===== config.mk =====
export PLATFORM = ihp-sg13g2
export DESIGN_NAME = dp_ctrl_fsm
export DESIGN_NICKNAME = d
export VERILOG_FILES = /design/src/rtl/dp_ctrl_pkg.sv /design/src/rtl/dp_ctrl_fsm_decode.sv /design/src/rtl/dp_ctrl_fsm.sv
export SDC_FILE = /design/constraint.sdc
export NUM_CORES = 1
export LEC_CHECK = 0
export BUFFER_PORTS_ARGS = -buffer_cell sg13g2_buf_2
export CORE_MARGIN = 35
export CORE_UTILIZATION = 46
export DETAILED_ROUTE_END_ITERATION = 8
export MAX_ROUTING_LAYER = Metal4
export PLACE_DENSITY = 0.69
export SETUP_SLACK_MARGIN = 0.02
export SLEW_MARGIN = 30
export SYNTH_ARGS = -nofsm -noshare
export SYNTH_HDL_FRONTEND = slang
export SYNTH_SLANG_ARGS = --single-unit
export TNS_END_PERCENT = 20

===== constraint.sdc =====
create_clock -name clk -period 1.7 [get_ports clk]
set_input_delay 0.085 -clock clk [delete_from_list [all_inputs] [get_ports clk]]
set_output_delay 0.085 -clock clk [all_outputs]
set_load 0.02 [all_outputs]

===== src/rtl/dp_ctrl_pkg.sv =====
// Shared definitions for the datapath control sequencer: opcode and ALU
// function encodings, sequencer states and opcode classification helpers.
package dp_ctrl_pkg;

    localparam logic [4:0] OP_ADD  = 5'b00000;
    localparam logic [4:0] OP_SUB  = 5'b00001;
    localparam logic [4:0] OP_AND  = 5'b00010;
    localparam logic [4:0] OP_OR   = 5'b00011;
    localparam logic [4:0] OP_XOR  = 5'b00100;
    localparam logic [4:0] OP_SLT  = 5'b00101;
    localparam logic [4:0] OP_ADDI = 5'b01000;
    localparam logic [4:0] OP_LW   = 5'b01001;
    localparam logic [4:0] OP_SW   = 5'b01010;
    localparam logic [4:0] OP_BEQ  = 5'b01011;
    localparam logic [4:0] OP_HALT = 5'b11111;

    localparam logic [2:0] ALU_ADD = 3'b000;
    localparam logic [2:0] ALU_SUB = 3'b001;
    localparam logic [2:0] ALU_AND = 3'b010;
    localparam logic [2:0] ALU_OR  = 3'b011;
    localparam logic [2:0] ALU_XOR = 3'b100;
    localparam logic [2:0] ALU_SLT = 3'b101;

    typedef enum logic [2:0] {
        S_IDLE,
        S_FETCH,
        S_DECODE,
        S_EXEC,
        S_MEM,
        S_WB,
        S_HALTED,
        S_ERR
    } state_t;

    function automatic logic is_rtype(input logic [4:0] op);
        return (op[4:3] == 2'b00) && (op[2:0] <= 3'd5);
    endfunction

    // 010xx covers ADDI, LW, SW and BEQ
    function automatic logic is_legal(input logic [4:0] op);
        return is_rtype(op) || (op[4:2] == 3'b010) || (op == OP_HALT);
    endfunction

    function automatic logic uses_imm(input logic [4:0] op);
        return (op == OP_ADDI) || (op == OP_LW) || (op == OP_SW);
    endfunction

    function automatic logic [2:0] alu_fn_of(input logic [4:0] op);
        case (op)
            OP_SUB, OP_BEQ: return ALU_SUB;
            OP_AND:         return ALU_AND;
            OP_OR:          return ALU_OR;
            OP_XOR:         return ALU_XOR;
            OP_SLT:         return ALU_SLT;
            default:        return ALU_ADD;
        endcase
    endfunction

endpackage


===== src/rtl/dp_ctrl_fsm_decode.sv =====
// Strobe decoder: turns the sequencer state and latched opcode into the
// datapath control strobes. Only NIA in MEM looks at mem_ready.
module dp_ctrl_fsm_decode
    import dp_ctrl_pkg::*;
(
    input  logic [2:0] state,
    input  logic [4:0] op_q,
    input  logic       mem_ready,
    output logic       nia,
    output logic       reg_dst,
    output logic       reg_write,
    output logic       alu_src,
    output logic [2:0] alu_fn,
    output logic       mem_write,
    output logic       mem_read,
    output logic       mem_to_reg
);

    state_t st;
    assign st = state_t'(state);

    always_comb begin
        nia        = 1'b0;
        reg_dst    = 1'b0;
        reg_write  = 1'b0;
        alu_src    = 1'b0;
        alu_fn     = ALU_ADD;
        mem_write  = 1'b0;
        mem_read   = 1'b0;
        mem_to_reg = 1'b0;

        case (st)
            S_EXEC: begin
                alu_fn  = alu_fn_of(op_q);
                alu_src = uses_imm(op_q);
                nia     = (op_q == OP_BEQ);
            end
            S_MEM: begin
                alu_fn    = alu_fn_of(op_q);
                alu_src   = uses_imm(op_q);
                mem_read  = (op_q == OP_LW);
                mem_write = (op_q == OP_SW);
                // store completes in the same cycle memory accepts it
                nia       = (op_q == OP_SW) && mem_ready;
            end
            S_WB: begin
                alu_fn     = alu_fn_of(op_q);
                alu_src    = uses_imm(op_q);
                reg_write  = 1'b1;
                nia        = 1'b1;
                reg_dst    = is_rtype(op_q);
                mem_to_reg = (op_q == OP_LW);
                mem_read   = (op_q == OP_LW);
            end
            default: ;
        endcase
    end

endmodule


===== src/rtl/dp_ctrl_fsm.sv =====
// Multi-cycle control sequencer for the 8-bit datapath: fetch/decode/execute
// with memory ready handshake, timeout trap, single-step and retire counting.
module dp_ctrl_fsm
    import dp_ctrl_pkg::*;
#(
    parameter int MEM_TIMEOUT = 15,
    parameter int CNT_W       = 16
) (
    input  logic             clk,
    input  logic             rst,
    input  logic             run,
    input  logic             step,
    input  logic             mem_ready,
    input  logic [4:0]       OpFn,
    output logic             NIA,
    output logic             RegDst,
    output logic             RegWrite,
    output logic             ALUSrc,
    output logic [2:0]       ALUFn,
    output logic             MemWrite,
    output logic             MemRead,
    output logic             MemToReg,
    output logic             busy,
    output logic             halted,
    output logic             error,
    output logic [CNT_W-1:0] retired
);

    localparam logic [7:0] WAIT_LAST = 8'(MEM_TIMEOUT - 1);

    state_t           state_reg, state_next;
    logic [4:0]       op_q_reg, op_q_next;
    logic [7:0]       wait_reg, wait_next;
    logic [CNT_W-1:0] retired_reg;
    logic             retire;

    always_ff @(posedge clk or posedge rst) begin
        if (rst) begin
            state_reg   <= S_IDLE;
            op_q_reg    <= '0;
            wait_reg    <= '0;
            retired_reg <= '0;
        end else begin
            state_reg <= state_next;
            op_q_reg  <= op_q_next;
            wait_reg  <= wait_next;
            if (retire) begin
                retired_reg <= retired_reg + CNT_W'(1);
            end
        end
    end

    always_comb begin
        state_next = state_reg;
        op_q_next  = op_q_reg;
        wait_next  = wait_reg;
        retire     = 1'b0;

        case (state_reg)
            S_IDLE:   if (run) state_next = S_FETCH;
            S_FETCH:  state_next = S_DECODE;
            S_DECODE: begin
                op_q_next = OpFn;
                if (!is_legal(OpFn)) begin
                    state_next = S_ERR;
                end else if (OpFn == OP_HALT) begin
                    state_next = S_HALTED;
                    retire     = 1'b1;
                end else begin
                    state_next = S_EXEC;
                end
            end
            S_EXEC: begin
                if ((op_q_reg == OP_LW) || (op_q_reg == OP_SW)) begin
                    state_next = S_MEM;
                    wait_next  = '0;
                end else if (op_q_reg == OP_BEQ) begin
                    retire     = 1'b1;
                    state_next = step ? S_IDLE : S_FETCH;
                end else begin
                    state_next = S_WB;
                end
            end
            S_MEM: begin
                // a ready in the last allowed cycle still wins over the timeout
                if (mem_ready) begin
                    if (op_q_reg == OP_LW) begin
                        state_next = S_WB;
                    end else begin
                        retire     = 1'b1;
                        state_next = step ? S_IDLE : S_FETCH;
                    end
                end else begin
                    wait_next = wait_reg + 8'd1;
                    if (wait_reg == WAIT_LAST) begin
                        state_next = S_ERR;
                    end
                end
            end
            S_WB: begin
                retire     = 1'b1;
                state_next = step ? S_IDLE : S_FETCH;
            end
            default: ;
        endcase
    end

    dp_ctrl_fsm_decode u_decode (
        .state      (state_reg),
        .op_q       (op_q_reg),
        .mem_ready  (mem_ready),
        .nia        (NIA),
        .reg_dst    (RegDst),
        .reg_write  (RegWrite),
        .alu_src    (ALUSrc),
        .alu_fn     (ALUFn),
        .mem_write  (MemWrite),
        .mem_read   (MemRead),
        .mem_to_reg (MemToReg)
    );

    assign busy    = !((state_reg == S_IDLE) || (state_reg == S_HALTED) || (state_reg == S_ERR));
    assign halted  = (state_reg == S_HALTED);
    assign error   = (state_reg == S_ERR);
    assign retired = retired_reg;

endmodule


==> run_results.csv <==
group,metric,value,unit
detailed_routing,wl,7.10,mm
worst_setup_path,reg2reg_from,"op_q_reg[0]",
layout,fillers,445,
grt,grt_usage,5.49,%
worst_setup_path,cp.arrival,1400,ps
worst_setup_path,path_buf_inv,3,
place,hpwl,5.71,mm
worst_setup_path,ff2ff_path_depth,6,
power_and_ir_drop,switching_share,32.5,%
sta,fmax,674,MHz
grt,grt_first_pass_wirelength,10.7,mm
worst_setup_path,max_stage_delay,210,ps
clock_tree,cts_buffers,9,
clock_tree,path_clk_slew,40,ps
status,status,"finished clean",
synthesis,synth-simple-area-share,25.0,%
worst_hold_path,hold_end,"op_q_reg[3]",
place,place_area,3780,µm²
worst_hold_path,min_path_type,"input pin to flop",
clock_tree,cts_root_buf,"buf_4",
layout,final_common_cell,"buf_2",
clock_tree,clkLatencyLatePin,230,ps
sta,drv_fanout,0,
synthesis,synthXorXnorAreaFrac,6.77,%
power_and_ir_drop,p_comb_share,33.5,%
synthesis,synth_compound_area_share,15.8,%
synthesis,muxShareOfSynthArea,2.12,%
worst_setup_path,reg2reg_setup_slack,480,ps
synthesis,syn-num-nets,233,
power_and_ir_drop,p_int,1.85,mW
synthesis,seq_area_frac_synth,45.7,%
layout,drive_gt1_share,19.6,%
layout,antenna_cells,0,
grt,grt_pass1_vias,1690,
sta,postLayoutSetupSlackWorst,217,ps
power_and_ir_drop,p_per_area,703,nW/µm²
worst_setup_path,worstPathCellList,"buf_1 > inv_1 > nor2_1 > nor2_1 > nor4_1 > buf_2",
sta,worst_pin_slew,322,ps
worst_setup_path,crit_type,"flop to output pin",
layout,fin_nets,288,
clock_tree,clock_sinks,32,
sta,finalClockSkew,5.54,ps
synthesis,synth_area_per_cell,15.4,µm²
worst_hold_path,holdCritStartpoint,"OpFn[3]",
power_and_ir_drop,switching_power,0.892,mW
detailed_routing,first_pass_iters,4,
sta,rsz0062_at_grt,"false",
worst_setup_path,endpoint_kind,"output pin",
clock_tree,cts_setup_buffers,0,
power_and_ir_drop,p_total,2.75,mW
sta,tns,0,ps
grt,overflow,0,
sta,setup_violations,0,
power_and_ir_drop,power.leakage,212,nW
detailed_routing,wl_metal3,2.89,mm
sta,drv_slew,0,
floorplan,floorplan.initialDensity,48.0,%
floorplan,die_height,156,µm
power_and_ir_drop,ir_drop,5.77,mV
sta,fin_hold_ws,36.3,ps
layout,area_growth,13.9,%
sta,slew_headroom,87.2,%
layout,layout_common_cells,"buf_2 (38), dfrbpq_1 (32), o21ai_1 (29)",
place,place.gp.congestion,0.611,
synthesis,synth_comb_area_leader,"simple AND/OR/NAND/NOR gates",
floorplan,die_w,156,µm
worst_setup_path,cp.required,1620,ps
place,preCtsSetupSlack,497,ps
clock_tree,cts-hold-fix-buffers,0,
place,port_buffers,38,
floorplan,die_area,24400,µm²
floorplan,taps,0,
floorplan,core,7150,µm²
synthesis,syn_inst,223,
layout,finalNonFillerCells,276,
floorplan,rows,22,
detailed_routing,vias,1716,
clock_tree,post_cts_resized,0,
synthesis,yosysWarnings,1,
clock_tree,cts-htree-levels,3,
grt,grt_max_degree,9,
job,max_cap_violations,0,
worst_setup_path,cp_common_cell,"nor2_1",
detailed_routing,drc,0,
worst_setup_path,startpoint_type,"flop",
layout,fin_util,54.7,%
worst_setup_path,cp_top_family,"simple AND/OR/NAND/NOR gates",
sta,fin_crit_sh,87.2,%
synthesis,synth_seq_cells,32,
synthesis,synth_ff_type,"dfrbpq_1",
clock_tree,clockBufferDepth,2,
detailed_routing,routed-wl-metal4,248,µm
floorplan,ios,39,
layout,final_cell_area,3910,µm²
worst_setup_path,critPathMaxFanout,8,
sta,period_minus_slack,1480,ps
worst_hold_path,min_path_cells,3,
worst_setup_path,slowest_stage,"nor4_1",
grt,antenna_found_initial,0,
layout,largest_reg_flops,16,
sta,finalHoldViolCount,0,
place,post-place-cells,267,
worst_setup_path,r2r-end,"retired[7]",
detailed_routing,ant_nets,0,
synthesis,syn_area,3430,µm²
power_and_ir_drop,clkPwrFrac,13.2,%
synthesis,synthDistinctLibCells,32,
detailed_routing,routedWlPerCell,25.7,µm
detailed_routing,vias_per_cell,6.22,
detailed_routing,drtIter0Drc,83,
detailed_routing,metal2_length,3.96,mm
clock_tree,tritoncts,"done",
power_and_ir_drop,p_seq_share,53.3,%
## cell families after synthesis
family,Yosys count
compound gates,56
xor+xnor,16
buf+inv,20
flops,32
mux,4
simple gates,95
## worst register-to-register path: stages, from the launching register on
cell and delay, ps:
dfrbpq_1 240, buf_1 130, nand3b_1 110, o21ai_1 210, a21o_2 200, a21oi_1 90
xor2_1 120
## synthesized netlist by cell type, drive strengths merged, types with 6 or more instances
cell type / count / share of area, %
dfrbpq: 32 / 46
o21ai: 29 / 7.7
a21oi: 21 / 5.7
nor2: 21 / 4.4
inv: 15 / 2.4
nand2: 15 / 3.2
xor2: 11 / 4.7
nor3: 10 / 2.9
and2: 9 / 2.4
nand3: 8 / 2.1
nand4: 8 / 2.5
nand2b: 7 / 2.0
nor4: 6 / 1.9
## area by class of cell
cell class | count | area (µm²) | share of cell area (%)
clock buffer | 9 | 131 | 3.34
sequential | 32 | 1570 | 40.1
multi-input combinational | 171 | 1700 | 43.6
inverter | 15 | 81.6 | 2.09
timing repair buffer | 49 | 425 | 10.9
## worst max path at each step
stage,to,start,slack (ps),depth (start not counted)
after global routing,ALUFn[2],state_reg[0],90,6
after detailed placement,retired[13],state_reg[1],500,6
after CTS,ALUFn[2],state_reg[0],190,6
after floorplan,retired[9],retired[2],660,5
final,ALUFn[2],state_reg[0],220,6
after global placement,retired[12],state_reg[1],500,6
## routing by layer
metal | up-vias | global-route usage [%] | share of wire, %
Metal5 | - | - | 0
Metal1 | 910 | - | -
Metal2 | 761 | 10.3 | 56
Metal4 | 0 | 0.0915 | 3.5
Metal3 | 45 | 5.93 | 41
## power by group through the flow
stage / clock [mW] / combinational (mW) / sequential [mW]
6_report: 0.362 / 0.920 / 1.46
3_3_place_gp: 0 / 0.914 / 1.46
3_5_place_dp: 0 / 0.926 / 1.47
4_1_cts: 0.372 / 0.934 / 1.46
2_1_floorplan: 0 / 0.659 / 1.47
5_1_grt: 0.398 / 1.02 / 1.49
No activity file was read; power rests on OpenSTA's default activity.
